## src/rtl/pix_mem_arbiter.sv

```systemverilog
// -----------------------------------------------------------------------------
// pix_mem_arbiter
//
// Single-port pixel-memory arbiter and sequencer. One pixel RAM is shared by
// the CPU MEM stage (pixel loads / memPixWrite stores) and the video scan-out
// reader. Video has priority. A CPU request may only be passed over
// MAX_CPU_WAIT times in a row before the CPU is forced through. While a CPU
// access is pending, cpu_stall tells the hazard unit to hold the pipeline.
//
// Ports
//   clk, rst                 clock, synchronous active-high reset
//   cpu_req/we/addr/wdata    CPU request (level, held until cpu_done)
//   cpu_rdata, cpu_done      registered read data, one-cycle completion pulse
//   cpu_stall                cpu_req & ~cpu_done, to the hazard unit
//   vid_req/addr             video read request (level, held until vid_valid)
//   vid_rdata, vid_valid     registered read data, one-cycle completion pulse
//   mem_en/we/addr/wdata     RAM strobe and command, driven in the grant cycle
//   mem_rdata                RAM read data, MEM_LAT cycles after the strobe
// -----------------------------------------------------------------------------
module pix_mem_arbiter #(
    parameter int ADDR_W       = 18,
    parameter int DATA_W       = 32,
    parameter int MEM_LAT      = 2,
    parameter int MAX_CPU_WAIT = 4
) (
    input  logic              clk,
    input  logic              rst,
    input  logic              cpu_req,
    input  logic              cpu_we,
    input  logic [ADDR_W-1:0] cpu_addr,
    input  logic [DATA_W-1:0] cpu_wdata,
    output logic [DATA_W-1:0] cpu_rdata,
    output logic              cpu_done,
    output logic              cpu_stall,
    input  logic              vid_req,
    input  logic [ADDR_W-1:0] vid_addr,
    output logic [DATA_W-1:0] vid_rdata,
    output logic              vid_valid,
    output logic              mem_en,
    output logic              mem_we,
    output logic [ADDR_W-1:0] mem_addr,
    output logic [DATA_W-1:0] mem_wdata,
    input  logic [DATA_W-1:0] mem_rdata
);

    localparam int LAT_W  = (MEM_LAT > 1) ? $clog2(MEM_LAT) : 1;
    localparam int WAIT_W = $clog2(MAX_CPU_WAIT + 1);

    localparam logic [LAT_W-1:0]  LAT_LOAD = LAT_W'(MEM_LAT - 1);
    localparam logic [WAIT_W-1:0] WAIT_MAX = WAIT_W'(MAX_CPU_WAIT);

    typedef enum logic [1:0] {
        IDLE,
        RD_CPU,
        RD_VID,
        WR_CPU
    } state_t;

    state_t            state, state_nxt;
    logic [LAT_W-1:0]  lat_cnt, lat_cnt_nxt;
    logic [WAIT_W-1:0] wait_cnt, wait_cnt_nxt;

    logic port_free;
    logic cpu_elig, vid_elig;
    logic grant_cpu, grant_vid;
    logic cap_cpu, cap_vid;

    // -------------------------------------------------------------------------
    // Arbitration, next state and RAM command
    // -------------------------------------------------------------------------
    always_comb begin
        // NOTE: every signal gets a default before any branch so no path leaves
        // one unassigned; that is what keeps this block from inferring latches.
        state_nxt    = state;
        lat_cnt_nxt  = lat_cnt;
        wait_cnt_nxt = wait_cnt;
        grant_cpu    = 1'b0;
        grant_vid    = 1'b0;

        port_free = (state == IDLE) || (state == WR_CPU) ||
                    (((state == RD_CPU) || (state == RD_VID)) && (lat_cnt == '0));

        // A requester showing its completion pulse this cycle is still holding
        // the level for the access just finished; it must not be granted again.
        cpu_elig = cpu_req & ~cpu_done;
        vid_elig = vid_req & ~vid_valid;

        if (port_free && !rst) begin
            if (cpu_elig && (!vid_elig || (wait_cnt == WAIT_MAX))) begin
                grant_cpu = 1'b1;
            end else if (vid_elig) begin
                grant_vid = 1'b1;
            end
        end

        if (grant_cpu) begin
            state_nxt   = cpu_we ? WR_CPU : RD_CPU;
            lat_cnt_nxt = LAT_LOAD;
        end else if (grant_vid) begin
            state_nxt   = RD_VID;
            lat_cnt_nxt = LAT_LOAD;
        end else if (port_free) begin
            state_nxt = IDLE;
        end else begin
            lat_cnt_nxt = lat_cnt - 1'b1;
        end

        if (!cpu_req || grant_cpu) begin
            wait_cnt_nxt = '0;
        end else if (grant_vid && (wait_cnt != WAIT_MAX)) begin
            wait_cnt_nxt = wait_cnt + 1'b1;
        end

        // mem_rdata is sampled at the end of the cycle before the pulse. With a
        // one-cycle RAM that is the grant cycle itself; otherwise it is the read
        // state's cycle with one latency step left.
        if (MEM_LAT == 1) begin
            cap_cpu = grant_cpu & ~cpu_we;
            cap_vid = grant_vid;
        end else begin
            cap_cpu = (state == RD_CPU) && (lat_cnt == LAT_W'(1));
            cap_vid = (state == RD_VID) && (lat_cnt == LAT_W'(1));
        end

        mem_en    = grant_cpu | grant_vid;
        mem_we    = grant_cpu & cpu_we;
        mem_addr  = grant_cpu ? cpu_addr : (grant_vid ? vid_addr : '0);
        mem_wdata = (grant_cpu && cpu_we) ? cpu_wdata : '0;

        cpu_stall = cpu_req & ~cpu_done;
    end

    // -------------------------------------------------------------------------
    // State, counters and registered outputs
    // -------------------------------------------------------------------------
    // NOTE: reset is synchronous, so it is tested inside the clocked block and
    // is not in the sensitivity list; an in-flight access is simply dropped.
    always_ff @(posedge clk) begin
        if (rst) begin
            state     <= IDLE;
            lat_cnt   <= '0;
            wait_cnt  <= '0;
            cpu_done  <= 1'b0;
            vid_valid <= 1'b0;
            cpu_rdata <= '0;
            vid_rdata <= '0;
        end else begin
            state     <= state_nxt;
            lat_cnt   <= lat_cnt_nxt;
            wait_cnt  <= wait_cnt_nxt;
            cpu_done  <= cap_cpu | (grant_cpu & cpu_we);
            vid_valid <= cap_vid;
            // Read data registers hold between pulses; writes leave cpu_rdata alone.
            if (cap_cpu) cpu_rdata <= mem_rdata;
            if (cap_vid) vid_rdata <= mem_rdata;
        end
    end

endmodule
```

## config.mk

```make
export PLATFORM = ihp-sg13g2
export DESIGN_NAME = pix_mem_arbiter
export DESIGN_NICKNAME = d
export VERILOG_FILES = /design/src/rtl/pix_mem_arbiter.sv
export SDC_FILE = /design/constraint.sdc
export NUM_CORES = 1
export LEC_CHECK = 0
export CAP_MARGIN = 30
export CORE_ASPECT_RATIO = 0.9
export CORE_UTILIZATION = 25
export DETAILED_ROUTE_END_ITERATION = 10
export DONT_BUFFER_PORTS = 1
export PLACE_DENSITY = 0.44
export SKIP_LAST_GASP = 1
export SLEW_MARGIN = 25
export SYNTH_ARGS = -nofsm -noshare
export SYNTH_HDL_FRONTEND = slang
export SYNTH_SLANG_ARGS = --single-unit
```

## constraint.sdc

```tcl
create_clock -name clk -period 1.1 [get_ports clk]
set_input_delay 0.11 -clock clk [delete_from_list [all_inputs] [get_ports clk]]
set_output_delay 0.11 -clock clk [all_outputs]
set_load 0.01 [all_outputs]
```

After elaboration in Yosys (flattened, before gate mapping):

Cells that the tools add are included.

* memories: 0
* bits of input ports: 105
* logic and storage cells: 56
* memory bits (writable): 0
* memory bits (read-only): 0
* latch bits: 0
* bits in registers: 72

* divide/modulo/power cells: 0
* mux-type cells: 15
* $lt $le $gt $ge: 0
* equal/unequal tests: 6
* reduce and logical (&&, ||, !) cells: 18
* shift operators: 0
* $mul: 0
* bitwise operators: 8
* add/subtract/negate cells: 2

Operator list (count)
* two-way mux 18 bit: 2
* two-way mux 32 bit: 1
* two-way mux 1 bit: 8
* two-way mux 2 bit: 4
* logical AND 1 bit: 7
* logical OR 1 bit: 5
* == test 2 bit, second input constant: 2
* adder 3 x 1 -> 3 bit, second input constant: 1
* AND 1 bit: 3
* == test 3 bit, second input constant: 1
* logical NOT 1 bit: 3
* != test 3 x 1 -> 1 bit, second input constant: 1
* != test 3 bit, second input constant: 1
* NOT 1 bit: 3
* nonzero test 3 bit: 1
* == test 2 x 1 -> 1 bit, second input constant: 1
* logical NOT 2 bit: 1
* OR 1 bit: 2
* OR reduction 2 bit: 1
* subtractor 1 bit, second input constant: 1

Depth between registers and ports, before layout:

Gate-level depths: netlist of the first run.

* depth in word-level cells: 9
* gate-level depth with buffers: 7
* gate-level depth less buffers: 5

Least setup slack after synthesis of the first run:

OpenSTA, ideal clock, no wires.

* kind: register to output
* start point: register state[1]
* end point: output mem_wdata[0]
* arrival time: 0.904 ns
* slack: 0.086 ns
* buffers on the path: 2
* data required time: 0.990 ns
* stages on the path, launching flop included: 7
* cells stage by stage: dfrbpq_1 > xor2_1 > a21oi_2 > and4_1 > buf_4 > buf_8 > and2_1

* word-level cells in the longest chain between the ends: 8
* elaborated cells on any way between the ends: 12

Ends and longest elaborated chain
* start: declaration: line 59 `state_t state, state_nxt;`
* start signal: assignment: line 148 `state <= state_nxt;`
* == test 2 x 1 -> 1 bit or == test 2 bit (tied branches): line 81 `(((state == RD_CPU) || (state == RD_VID)) && (lat_cnt == '0));`
* logical OR 1 bit: line 81
* logical AND 1 bit: line 81
* logical OR 1 bit *: line 80 `port_free = (state == IDLE) || (state == WR_CPU) ||`
* logical AND 1 bit *: line 88 `if (port_free && !rst) begin`
* two-way mux 1 bit *: line 88
* logical AND 1 bit *: line 128 `mem_wdata = (grant_cpu && cpu_we) ? cpu_wdata : '0;`
* two-way mux 32 bit *: line 128
* end: declaration: line 42 `output logic [DATA_W-1:0] mem_wdata,`

Mark *: on every way between the ends. The rest lies on a longest branch, timed or not.

Final worst setup path of the first run:

* start point: register state[1]
* end point: output mem_addr[13]

* word-level cells in the longest chain between the ends: 8
* elaborated cells on any way between the ends: 13

Ends and longest elaborated chain
* == test 2 x 1 -> 1 bit or == test 2 bit (tied branches): line 81
* logical OR 1 bit: line 81
* logical AND 1 bit: line 81
* logical OR 1 bit *: line 80
* logical AND 1 bit *: line 88
* two-way mux 1 bit: line 88
* two-way mux 18 bit: line 127 `mem_addr = grant_cpu ? cpu_addr : (grant_vid ? vid_addr : '0);`
* two-way mux 18 bit *: line 127
* end: declaration: line 41 `output logic [ADDR_W-1:0] mem_addr,`

Marks and branches as above.

==> metrics.log, run 1 <==
INFO  metric run_status = finished with violations
INFO  metric violated_checks = max-fanout violations, negative setup slack
INFO  metric worst_setup_slack_for_register_to_register_paths = roughly 0.04 ns
INFO  metric clock-skew-final = ~0.018 ns
INFO  metric gr-total-overflow = 0
INFO  metric p_leak = roughly 1000 nW
INFO  metric seq_area = around 3500 um2
INFO  metric tritoncts = done
INFO  metric place.detailed.instances = slightly below 500
INFO  metric num-nets-final = approximately 660
INFO  metric clk-insertion-delay-late = ~0.30 ns
INFO  metric final_antenna_net_count = 0
INFO  metric detailedPlace.worstSlack = -0.0346 ns
INFO  metric critical_path.max_stage_delay = 0.18 ns
INFO  metric metal4WireLength = 320 um
INFO  metric fanout_violations = 1
INFO  metric critPathCapture = mem_addr[13]
INFO  metric metal3WireLength = around 8800 um
INFO  metric syn-mean-instance-area = 16.0 um2
INFO  metric die_height = between 150 and 200 um
INFO  metric fillCellCount = about 1600
INFO  metric wirelength_metal2 = approximately 8600 um
INFO  metric final_critical_period = between 1 and 1.5 ns
INFO  metric multi_input_area = approximately 2200 um2
INFO  metric postLayoutCoreUtil = between 30% and 40%
INFO  metric fp.dieArea = approximately 37000 um2
INFO  metric start_util = roughly a quarter
INFO  metric final-setup-viol-count = 52
INFO  metric clkSlewWorstSetupHoldPaths = approximately 0.03 ns
INFO  metric layout_common_cells = sg13g2_tiehi, sg13g2_dfrbpq_1, sg13g2_nand2_1, sg13g2_inv_1, sg13g2_dlygate4sd3_1
INFO  metric post_synth_num_cell_types = 28
INFO  metric numPortBuffers = 0
INFO  metric hpwl = ~14000 um
INFO  metric critical_path.slowest_cell = sg13g2_dfrbpq_2
INFO  metric routed_wire_length_per_instance = around 31 um
INFO  metric antenna_found_initial = 0
INFO  metric globalplace.congestion = 0.682
INFO  metric dieWidth = approximately 200 um
INFO  metric detailedRoute.firstIterationViolations = between 100 and 150
INFO  metric cellInternalPower = 6.09 mW
INFO  metric pwrdens = 833 nW/um2
INFO  metric syn_to_final_growth = 41.0%
INFO  metric clock_power_share = around 43%
INFO  metric pwr-share-seq = 50.5%
INFO  metric design_power_total = 7.35 mW
INFO  metric cts.path.max_buffers = 2
INFO  metric post_layout_nonfiller_instances = ~570
INFO  metric synth-seq-cells = about 70
INFO  metric clock_tree.root_cell = sg13g2_buf_8
INFO  metric min-delay-path-class = input pin to register
INFO  metric holdCritStartpoint = rst
INFO  metric worst_margin_pin_slew = 0.197 ns
INFO  metric dr.pass1.iters = 4
INFO  metric startpoint = state[1]$_SDFFE_PP0P_
INFO  metric overall_global_routing_usage = under 10%
INFO  metric crit_path_start_kind = register
INFO  metric slew_headroom = between 90% and 100%
INFO  metric drt-total-wl = about 18000 um
INFO  metric h-tree-depth = 4
INFO  metric timing.critical_path.cells = xor2_1 -> a21oi_2 -> buf_1 -> nand3_1 -> buf_2 -> buf_8 -> o21ai_1 -> buf_2
INFO  metric cts_inserted_buffers = 17
INFO  metric core_region_area = roughly 24000 um2
INFO  metric critical_path_class = register to primary output
INFO  metric regToRegEndpoint = wait_cnt[2]$_SDFFE_PP0P_
INFO  metric switching_power = about 1.3 mW
INFO  metric grt_pass1_vias = around 3400
INFO  metric fin_crit_sh = 125%
INFO  metric yosysWarningCount = 1
INFO  metric setup_ws = -0.272 ns
INFO  metric dr_drc_count = 0
INFO  metric cp.arrival = roughly 1.3 ns
INFO  metric critical-path-top-cell-by-count = sg13g2_buf_2
INFO  metric critical_path.max_fanout = 8
INFO  metric pin_count_of_the_biggest_net_entering_global_routing = 35
INFO  metric netSwitchingFraction = approximately 17%
INFO  metric mostFrequentLayoutCell = sg13g2_tiehi
INFO  metric grt_first_pass_wirelength = 26300 um
INFO  metric hold_viol_final = 0
INFO  metric power.combinational.fraction = around 6.8%
INFO  metric seq_total_area_yosys = 56.4%
INFO  metric reg2regPathDepth = 5
INFO  metric drv_slew = 0
INFO  metric io-pin-count = between 200 and 250
INFO  metric drive_gt1_share = 17.2%
INFO  metric synth_flop_cell = sg13g2_dfrbpq_1
INFO  metric rsz_0062_raised_after_global_routing = true
INFO  metric timing.critical_path.to_type = primary output
INFO  metric irDropWorstVdd = around 6.8 mV
INFO  metric vias = between 3000 and 4000
INFO  metric well_tap_count = 0
INFO  metric placementRows = 39
INFO  metric synthCells = a little under 400
INFO  metric clkSinkCount = 72
INFO  metric synthesis.area = 6260 um2
INFO  metric timing.max_cap.violations = 0
INFO  metric hold_ws = about 0.067 ns
INFO  metric timing.rr.start = vid_valid$_SDFF_PP0_
INFO  metric route.detailed.vias_per_inst = 5.47
INFO  metric n_diodes = 0
INFO  metric upper_clock_frequency_limit = about 0.73 GHz
INFO  metric worst_ep_required_time = between 0.9 and 1 ns
==> cells by family after synthesis <==
group	share of synthesized area, %
and+or+nand+nor	19.7
DFF	56.4
buffers and inverters	9.07
other	0.116
xor gates and xnor gates	0.232
AOI/OAI and AO/OA	14.6
==> cells in the mapped netlist (2+ instances only) <==
cell              n  area, um2
sg13g2_nand2b_1   5       45.4
sg13g2_o21ai_1   20        181
sg13g2_a21o_1     2       25.4
sg13g2_nor3_1     2       18.1
sg13g2_nand4_1   19        207
sg13g2_dfrbpq_1  72       3530
sg13g2_buf_8      3       70.8
sg13g2_buf_2      4       36.3
sg13g2_nor2_1     4       29.0
sg13g2_a21oi_1   33        299
sg13g2_and2_1    35        318
sg13g2_buf_1     21        152
sg13g2_inv_1     54        294
sg13g2_nand3_1    2       18.1
sg13g2_a221oi_1   3       43.5
sg13g2_or3_1      2       25.4
sg13g2_nor2b_1    3       27.2
sg13g2_a22oi_1   32        347
sg13g2_nand2_1   66        479
==> worst max-delay path: cells and delay by family (launching register included) <==
family          cells  cell delay [ns]
simple gates        1             0.10
flops               1             0.18
compound gates      2             0.19
xor+xnor            1             0.12
buf+inv             4             0.39
==> flip-flops by register name (all words and copies together) (netlist names) <==
signal	flops
vid_valid	1
lat_cnt	1
wait_cnt	3
cpu_rdata	32
vid_rdata	32
state	2
cpu_done	1
==> timing repair <==
item | in CTS | in global routing
pin swaps | 39 | 12
endpoints found under the setup margin | 64 | 90
endpoints found under the hold margin | 68 | 0
hold buffers | 35 | 0
gates resized for setup | 53 | 8
setup buffers | 17 | 3
==> power by group through the flow <==
stage                     clock (mW)  sequential [mW]  combinational [mW]
after floorplan                    0             3.73               0.241
after global placement             0             3.75               0.356
after detailed placement           0             3.75               0.362
after CTS                       3.21             3.72               0.510
after global routing            3.33             3.72               0.563
final                           3.13             3.71               0.501
==> how the worst min path moves through the flow <==
stage	endpoint	slack [ns]	cells past startpoint
after CTS	cpu_rdata[17]$_SDFFE_PP0P_	0.05	4
after detailed placement	vid_rdata[3]$_SDFFE_PP0P_	0.19	1
after global placement	vid_rdata[3]$_SDFFE_PP0P_	0.19	1
final	cpu_rdata[10]$_SDFFE_PP0P_	0.07	4
after global routing	cpu_rdata[10]$_SDFFE_PP0P_	0.04	4
after floorplan	vid_rdata[0]$_SDFFE_PP0P_	0.22	2
==> layout make-up <==
cell class,instances,share of cell area [%]
clock inverter,8,0.494
multi-input combinational,235,25.3
clock buffer,17,8.49
timing repair buffer,107,16.5
inverter,54,3.33
tie,72,5.92
sequential,72,40.0
==> metrics by stage <==
step,setup TNS [ns],instance area (um2)
final,-11.02,8820
after global routing,-14.14,8820
after CTS,-11.86,8800
after detailed placement,-0.398,7120
after global placement,-0.161,7120
after floorplan,0,6770
==> layer usage <==
metal   global-route usage (%)  vias up  share of wire (%)
Metal1                       -     1620                  -
Metal2                    14.9     1413                 49
Metal3                    11.3       56                 50
Metal4                  0.0489        0                1.8
Metal5                       0        -                  0
No activity file was read; power rests on OpenSTA's default activity.
==> inputs of run 2 (changes only) <==
--- a/config.mk
+++ b/config.mk
@@ -5,12 +5,12 @@
 export SDC_FILE = /design/constraint.sdc
 export NUM_CORES = 1
 export LEC_CHECK = 0
+export BUFFER_PORTS_ARGS = -buffer_cell sg13g2_buf_1
 export CAP_MARGIN = 30
 export CORE_ASPECT_RATIO = 0.9
-export CORE_UTILIZATION = 25
+export CORE_UTILIZATION = 45
 export DETAILED_ROUTE_END_ITERATION = 10
-export DONT_BUFFER_PORTS = 1
-export PLACE_DENSITY = 0.44
+export PLACE_DENSITY = 0.86
 export SKIP_LAST_GASP = 1
 export SLEW_MARGIN = 25
 export SYNTH_ARGS = -nofsm -noshare
==> run 2 against run 1 <==
- the run still ends with max-fanout violations, negative setup slack unresolved
- critical path type unchanged
- routed wire length is 13% higher
- largest power group unchanged
- via count is 33% higher
- non-clock buffer count is 224 higher
- first-iteration DRC count is 120% higher
- cell count increased by 40%
- worst setup slack lost 0.12 ns
- power decreased by 15%
- clock power down 42%
==> metrics.log, run 2 (synthesized netlist as in run 1, its figures left out) <==
INFO  metric routed_wire_length_per_instance = ~25 um
INFO  metric rsz_0062_raised_after_global_routing = true
INFO  metric die_height = roughly 150 um
INFO  metric critical_path.max_fanout = 8
INFO  metric irDropWorstVdd = 31.5 mV
INFO  metric tritoncts = done
INFO  metric n_diodes = 0
INFO  metric route.detailed.vias_per_inst = slightly above 5
INFO  metric drv_slew = 0
INFO  metric num-nets-final = 888
INFO  metric placementRows = 29
INFO  metric regToRegEndpoint = state[1]$_SDFFE_PP0P_
INFO  metric grt_pass1_vias = between 4000 and 5000
INFO  metric fanout_violations = 1
INFO  metric antenna_found_initial = 0
INFO  metric critPathCapture = mem_wdata[16]
INFO  metric cts.path.max_buffers = 2
INFO  metric drt-total-wl = about 20000 um
INFO  metric metal4WireLength = 757 um
INFO  metric syn_to_final_growth = 62.1%
INFO  metric drive_gt1_share = between 10% and 20%
INFO  metric h-tree-depth = 4
INFO  metric reg2regPathDepth = 7
INFO  metric start_util = between 40% and 50%
INFO  metric timing.critical_path.to_type = primary output
INFO  metric violated_checks = max-fanout violations, negative setup slack
INFO  metric run_status = finished with violations
INFO  metric vias = 4101
INFO  metric final_antenna_net_count = 0
INFO  metric dieWidth = 159 um
INFO  metric dr.pass1.iters = 4
INFO  metric hold_viol_final = 0
INFO  metric worst_ep_required_time = approximately 0.99 ns
INFO  metric cts_inserted_buffers = 17
INFO  metric upper_clock_frequency_limit = between 0.6 and 0.7 GHz
INFO  metric min-delay-path-class = input pin to register
INFO  metric total_neg_setup_slack = -18.47 ns
INFO  metric overall_global_routing_usage = between 10% and 20%
INFO  metric final_critical_period = approximately 1.5 ns
INFO  metric clk-insertion-delay-late = 0.33 ns
INFO  metric fin_crit_sh = 136%
INFO  metric p_leak = around 300 nW
INFO  metric design_power_total = between 6 and 7 mW
INFO  metric pin_count_of_the_biggest_net_entering_global_routing = 17
INFO  metric timing.max_cap.violations = 0
INFO  metric worst_setup_slack_for_register_to_register_paths = -0.03 ns
INFO  metric startpoint = wait_cnt[0]$_SDFFE_PP0P_
INFO  metric pwrdens = 613 nW/um2
INFO  metric layout_common_cells = sg13g2_buf_1, sg13g2_tiehi, sg13g2_dfrbpq_1, sg13g2_buf_2, sg13g2_nand2_1
INFO  metric dr_drc_count = 0
INFO  metric cp.arrival = between 1 and 1.5 ns
INFO  metric worst_margin_pin_slew = just under 0.2 ns
INFO  metric timing.rr.start = wait_cnt[0]$_SDFFE_PP0P_
INFO  metric clock_tree.root_cell = sg13g2_buf_4
INFO  metric wirelength_metal2 = 11300 um
INFO  metric io-pin-count = ~220
INFO  metric clock-skew-final = about 0.0048 ns
INFO  metric detailedRoute.firstIterationViolations = 330
INFO  metric fp.dieArea = about 23000 um2
INFO  metric gr-total-overflow = 0
INFO  metric mostFrequentLayoutCell = sg13g2_buf_1
INFO  metric globalplace.congestion = between 0.6 and 0.7
INFO  metric numPortBuffers = 223
INFO  metric setup_ws = -0.392 ns
INFO  metric well_tap_count = 0
INFO  metric clkSinkCount = between 70 and 80
INFO  metric metal3WireLength = between 8000 and 9000 um
INFO  metric crit_path_start_kind = register
INFO  metric grt_first_pass_wirelength = ~30000 um
INFO  metric core_region_area = around 14000 um2
INFO  metric clkSlewWorstSetupHoldPaths = ~0.03 ns
INFO  metric largest_registers = cpu_rdata: 32 flops, vid_rdata: 32 flops, wait_cnt: 3 flops
INFO  metric critical_path_class = register to primary output
INFO  metric final-setup-viol-count = between 50 and 60
INFO  metric slew_headroom = between 90% and 100%
INFO  metric hpwl = 15200 um
run 2: cell count changes in the layout (fill, tap and decap cells not counted), sizes merged:
| cell | delta |
|---|---|
| buf | +226 |
| dlygate4sd3 | -2 |
run 2: power breakdown:
group / switching [mW] / internal, mW / total [mW]
clock network: 0.717 / 1.12 / 1.83
logic: 0.360 / 0.346 / 0.707
registers: 0.0300 / 3.65 / 3.68
run 2: worst min-delay path by stage:
| stage | from | end | slack (ns) | cells past startpoint |
|---|---|---|---|---|
| floorplan | mem_rdata[0] | vid_rdata[0]$_SDFFE_PP0P_ | 0.22 | 2 |
| global placement | vid_rdata[11]$_SDFFE_PP0P_ | vid_rdata[11]$_SDFFE_PP0P_ | 0.28 | 2 |
| detailed placement | cpu_rdata[3]$_SDFFE_PP0P_ | cpu_rdata[3]$_SDFFE_PP0P_ | 0.29 | 2 |
| CTS | vid_req | wait_cnt[1]$_SDFFE_PP0P_ | 0.12 | 5 |
| global route | cpu_req | wait_cnt[1]$_SDFFE_PP0P_ | 0.14 | 4 |
| finish | cpu_req | wait_cnt[1]$_SDFFE_PP0P_ | 0.12 | 4 |
run 2: area by class of cell:
cell class              instances  area [um2]
flip-flops and latches         72        3530
fillers                       601        3430
repair buffers                331        3190
multi-input cells             235        2170
tie cells                      72         523
clock buffers                  17         392
inverters                      54         296
clock inverters                 8        43.5
run 2: layer usage:
layer	vias to the layer above	part of all wire, %	global-route usage, %
Metal5	-	0	0
Metal4	0	3.8	0.157
Metal3	144	40	16.0
Metal2	1890	56	31.7
Metal1	2067	-	-
run 2: metrics by stage:
step | std cells | area (um2) | worst slack (ns) | utilization (%) | hold slack [ns]
after floorplan | 462 | 6770 | 0.0861 | - | 0.216
after global placement | 714 | 8680 | 0.0142 | 64.0 | 0.284
after detailed placement | 714 | 8680 | -0.0841 | 64.0 | 0.290
after CTS | 790 | 10000 | -0.345 | 74.0 | 0.118
after global routing | 789 | 10100 | -0.481 | 74.7 | 0.141
final | 789 | 10100 | -0.392 | 74.7 | 0.123
run 2: critical path, stage by stage, from the launching register on:
cell and delay (ns):
sg13g2_dfrbpq_1 0.18, sg13g2_nand2b_1 0.09, sg13g2_o21ai_1 0.15, sg13g2_and4_2 0.26, sg13g2_buf_8 0.11, sg13g2_buf_16 0.08
sg13g2_and2_1 0.10, sg13g2_buf_2 0.09
run 2: what timing repair did:
action | 4_1_cts | 5_1_grt
gates resized for setup | 69 | 24
setup endpoints to repair | 61 | 109
gates cloned | 0 | 0
hold endpoints to repair | 59 | 0
hold buffers | 33 | 0
setup buffers | 18 | 3
pin swaps | 25 | 22
==> inputs of run 3 (changes only) <==
--- a/config.mk
+++ b/config.mk
@@ -5,6 +5,7 @@
 export SDC_FILE = /design/constraint.sdc
 export NUM_CORES = 1
 export LEC_CHECK = 0
+export ABC_AREA = 1
 export BUFFER_PORTS_ARGS = -buffer_cell sg13g2_buf_1
 export CAP_MARGIN = 30
 export CORE_ASPECT_RATIO = 0.9
==> run 3 against run 2 <==
- critical path type unchanged
- core utilization increased by 5.2 points
- die area increased by 0.25%
- worst hold slack got worse by 0.094 ns
- global-route usage increased by 0.60 points
- the flow still finishes with violations (max-fanout violations, negative setup slack)
==> metrics.log, run 3 <==
INFO  metric timing.rr.start = lat_cnt$_SDFFE_PP0P_
INFO  metric largest_registers = cpu_rdata: 32 flops, vid_rdata: 32 flops, wait_cnt: 3 flops
INFO  metric detailedRoute.firstIterationViolations = roughly 440
INFO  metric wirelength_metal2 = roughly 11000 um
INFO  metric clk-insertion-delay-late = roughly 0.33 ns
INFO  metric grt_pass1_vias = around 4200
INFO  metric h-tree-depth = 4
INFO  metric worst_margin_pin_slew = between 0.15 and 0.2 ns
INFO  metric metal4WireLength = around 1800 um
INFO  metric postLayoutCoreUtil = about four fifths
INFO  metric setup_ws = -0.369 ns
INFO  metric cts.path.max_buffers = 2
INFO  metric run_status = finished with violations
INFO  metric placementRows = 29
INFO  metric die_height = 147 um
INFO  metric route.detailed.vias_per_inst = approximately 5.3
INFO  metric final_antenna_net_count = 0
INFO  metric design_power_total = about 6.3 mW
INFO  metric clock-skew-final = between 0.003 and 0.004 ns
INFO  metric synth-simple-area-share = between 10% and 20%
INFO  metric dieWidth = roughly 160 um
INFO  metric min-delay-path-class = input pin to register
INFO  metric crit_path_max_delay_family = simple AND/OR/NAND/NOR gates
INFO  metric worst_setup_slack_for_register_to_register_paths = -0.03 ns
INFO  metric fillCellCount = approximately 520
INFO  metric startpoint = state[0]$_SDFFE_PP0P_
INFO  metric post_synth_num_cell_types = 15
INFO  metric critical_path.max_fanout = 5
INFO  metric routed_wire_length_per_instance = roughly 27 um
INFO  metric timing.critical_path.cells = inv_1 -> nand3_1 -> nand3_1 -> buf_2 -> nor2_2 -> buf_2 -> nand3_1 -> nand2_1 -> buf_2
INFO  metric synth-seq-cells = roughly 70
INFO  metric syn_to_final_growth = 72.8%
INFO  metric synth_largest_area_cell = sg13g2_dfrbpq_1
INFO  metric synth_flop_cell = sg13g2_dfrbpq_1
INFO  metric timing.critical_path.buf_inv = 4
INFO  metric fanout_violations = 1
INFO  metric synth_mux_area_share = 0%
INFO  metric p_leak = 273 nW
INFO  metric post_synth_main_area_contributors = sg13g2_dfrbpq_1, sg13g2_nand2_1, sg13g2_o21ai_1
INFO  metric tritoncts = done
INFO  metric slew_headroom = between 90% and 100%
INFO  metric synth_xor_xnor_area_share = less than 1%
INFO  metric clock_tree.root_cell = sg13g2_buf_4
INFO  metric cp.arrival = between 1 and 1.5 ns
INFO  metric hpwl = roughly 15000 um
INFO  metric timing.critical_path.to_type = primary output
INFO  metric hold_ws = 0.0291 ns
INFO  metric crit_path_start_kind = register
INFO  metric synth_most_common_cell = sg13g2_nand2_1
INFO  metric synth_compound_area_share = between 10 and 15%
INFO  metric irDropWorstVdd = a little over 9 mV
INFO  metric pin_count_of_the_biggest_net_entering_global_routing = 17
INFO  metric critical_path.max_stage_delay = between 0.15 and 0.2 ns
INFO  metric critical_path_class = register to primary output
INFO  metric critPathCapture = mem_addr[16]
INFO  metric mostFrequentLayoutCell = sg13g2_buf_1
INFO  metric final-setup-viol-count = 53
INFO  metric pwrdens = 581 nW/um2
INFO  metric timing.max_cap.violations = 0
INFO  metric post_layout_nonfiller_instances = slightly above 800
INFO  metric cts_inserted_buffers = 17
INFO  metric place.detailed.instances = 753
INFO  metric globalplace.congestion = between 0.7 and 0.8
INFO  metric vias = 4398
INFO  metric final_critical_period = between 1 and 1.5 ns
INFO  metric core_region_area = around 14000 um2
INFO  metric total_neg_setup_slack = -16.68 ns
INFO  metric seq_area = ~3500 um2
INFO  metric violated_checks = max-fanout violations, negative setup slack
INFO  metric well_tap_count = 0
INFO  metric antenna_found_initial = 0
INFO  metric synth_commonest_cells = sg13g2_nand2_1, sg13g2_inv_1, sg13g2_dfrbpq_1
INFO  metric hold_viol_final = 0
INFO  metric fin_crit_sh = 134%
INFO  metric drive_gt1_share = between 10% and 20%
INFO  metric drt-total-wl = between 20000 and 25000 um
INFO  metric syn-mean-instance-area = 14.7 um2
INFO  metric grt_first_pass_wirelength = ~31000 um
INFO  metric critical_path_depth = 9
INFO  metric dr.pass1.iters = 4
INFO  metric clkSinkCount = 72
INFO  metric synthesis.area = roughly 6300 um2
INFO  metric n_diodes = 0
INFO  metric rsz_0062_raised_after_global_routing = true
INFO  metric num-nets-final = around 930
INFO  metric seq_total_area_yosys = 56.2%
INFO  metric gr-total-overflow = 0
INFO  metric holdCritStartpoint = cpu_req
INFO  metric reg2regPathDepth = 9
INFO  metric metal3WireLength = around 9700 um
INFO  metric numPortBuffers = 223
INFO  metric regToRegEndpoint = vid_rdata[29]$_SDFFE_PP0P_
INFO  metric synthCells = between 400 and 500
INFO  metric fp.dieArea = between 20000 and 25000 um2
INFO  metric critical_path.slowest_cell = sg13g2_dfrbpq_1
INFO  metric multi_input_area = between 2000 and 2500 um2
INFO  metric synth_comb_area_leader = simple AND/OR/NAND/NOR gates
INFO  metric upper_clock_frequency_limit = slightly below 0.7 GHz
INFO  metric clkSlewWorstSetupHoldPaths = 0.03 ns
INFO  metric dr_drc_count = 0
INFO  metric layout_common_cells = sg13g2_buf_1, sg13g2_inv_1, sg13g2_tiehi, sg13g2_nand2_1, sg13g2_dfrbpq_1
INFO  metric worst_ep_required_time = just under 1 ns
INFO  metric start_util = between 40 and 50%
INFO  metric synthDominantCellAreaShare = a little under three fifths
INFO  metric io-pin-count = 224
INFO  metric overall_global_routing_usage = approximately 12%
INFO  metric drv_slew = 0
INFO  metric yosysWarningCount = 1
-- run 3: cell type report --
cell class / instances / share of cell area [%]
clock buffers: 17 / 3.61
repair buffers: 331 / 33.4
flip-flops and latches: 72 / 32.6
tie cells: 72 / 4.82
multi-input cells: 254 / 21.3
clock inverters: 8 / 0.401
inverters: 75 / 3.88
-- run 3: how the worst min path moves through the flow --
| stage | to | slack [ns] | depth (start not counted) |
|---|---|---|---|
| CTS | lat_cnt$_SDFFE_PP0P_ | 0.02 | 3 |
| detailed placement | vid_rdata[0]$_SDFFE_PP0P_ | 0.28 | 2 |
| global route | wait_cnt[0]$_SDFFE_PP0P_ | 0.01 | 5 |
| finish | wait_cnt[2]$_SDFFE_PP0P_ | 0.03 | 5 |
| floorplan | lat_cnt$_SDFFE_PP0P_ | 0.16 | 1 |
| global placement | vid_rdata[11]$_SDFFE_PP0P_ | 0.27 | 2 |
-- run 3: what timing repair did --
item,4_1_cts,5_1_grt
setup buffers,8,13
setup endpoints to repair,54,104
gates resized for setup,73,109
pin swaps,2,12
hold buffers,32,0
hold endpoints to repair,48,0
-- run 3: tightest hold or removal path: cells and delay by family --
kind | cells | cell delay, ns
buf+inv | 2 | 0.10
simple gates | 2 | 0.09
compound gates | 1 | 0.03
-- run 3: power by group --
part	switching, mW	internal (mW)	total, mW
clock	0.720	1.12	1.84
sequential	0.0293	3.66	3.69
combinational	0.381	0.396	0.777
-- run 3: stage by stage --
stage	worst slack (ns)	area, um2
after global routing	-0.497	10800
after floorplan	0.0284	6790
after CTS	-0.343	10100
after global placement	0.0326	8760
after detailed placement	-0.0426	8760
final	-0.369	10800
-- run 3: routing by layer --
metal   share of wire (%)  global-route usage, %
Metal5              0.062                      0
Metal4                8.0                   1.29
Metal3                 43                   18.4
Metal2                 49                   30.1
-- run 3: cells by family after synthesis --
group / count (synthesis)
DFF: 72
buffers and inverters: 99
AOI/OAI and AO/OA: 102
and+or+nand+nor: 151
other: 1
xor gates and xnor gates: 1
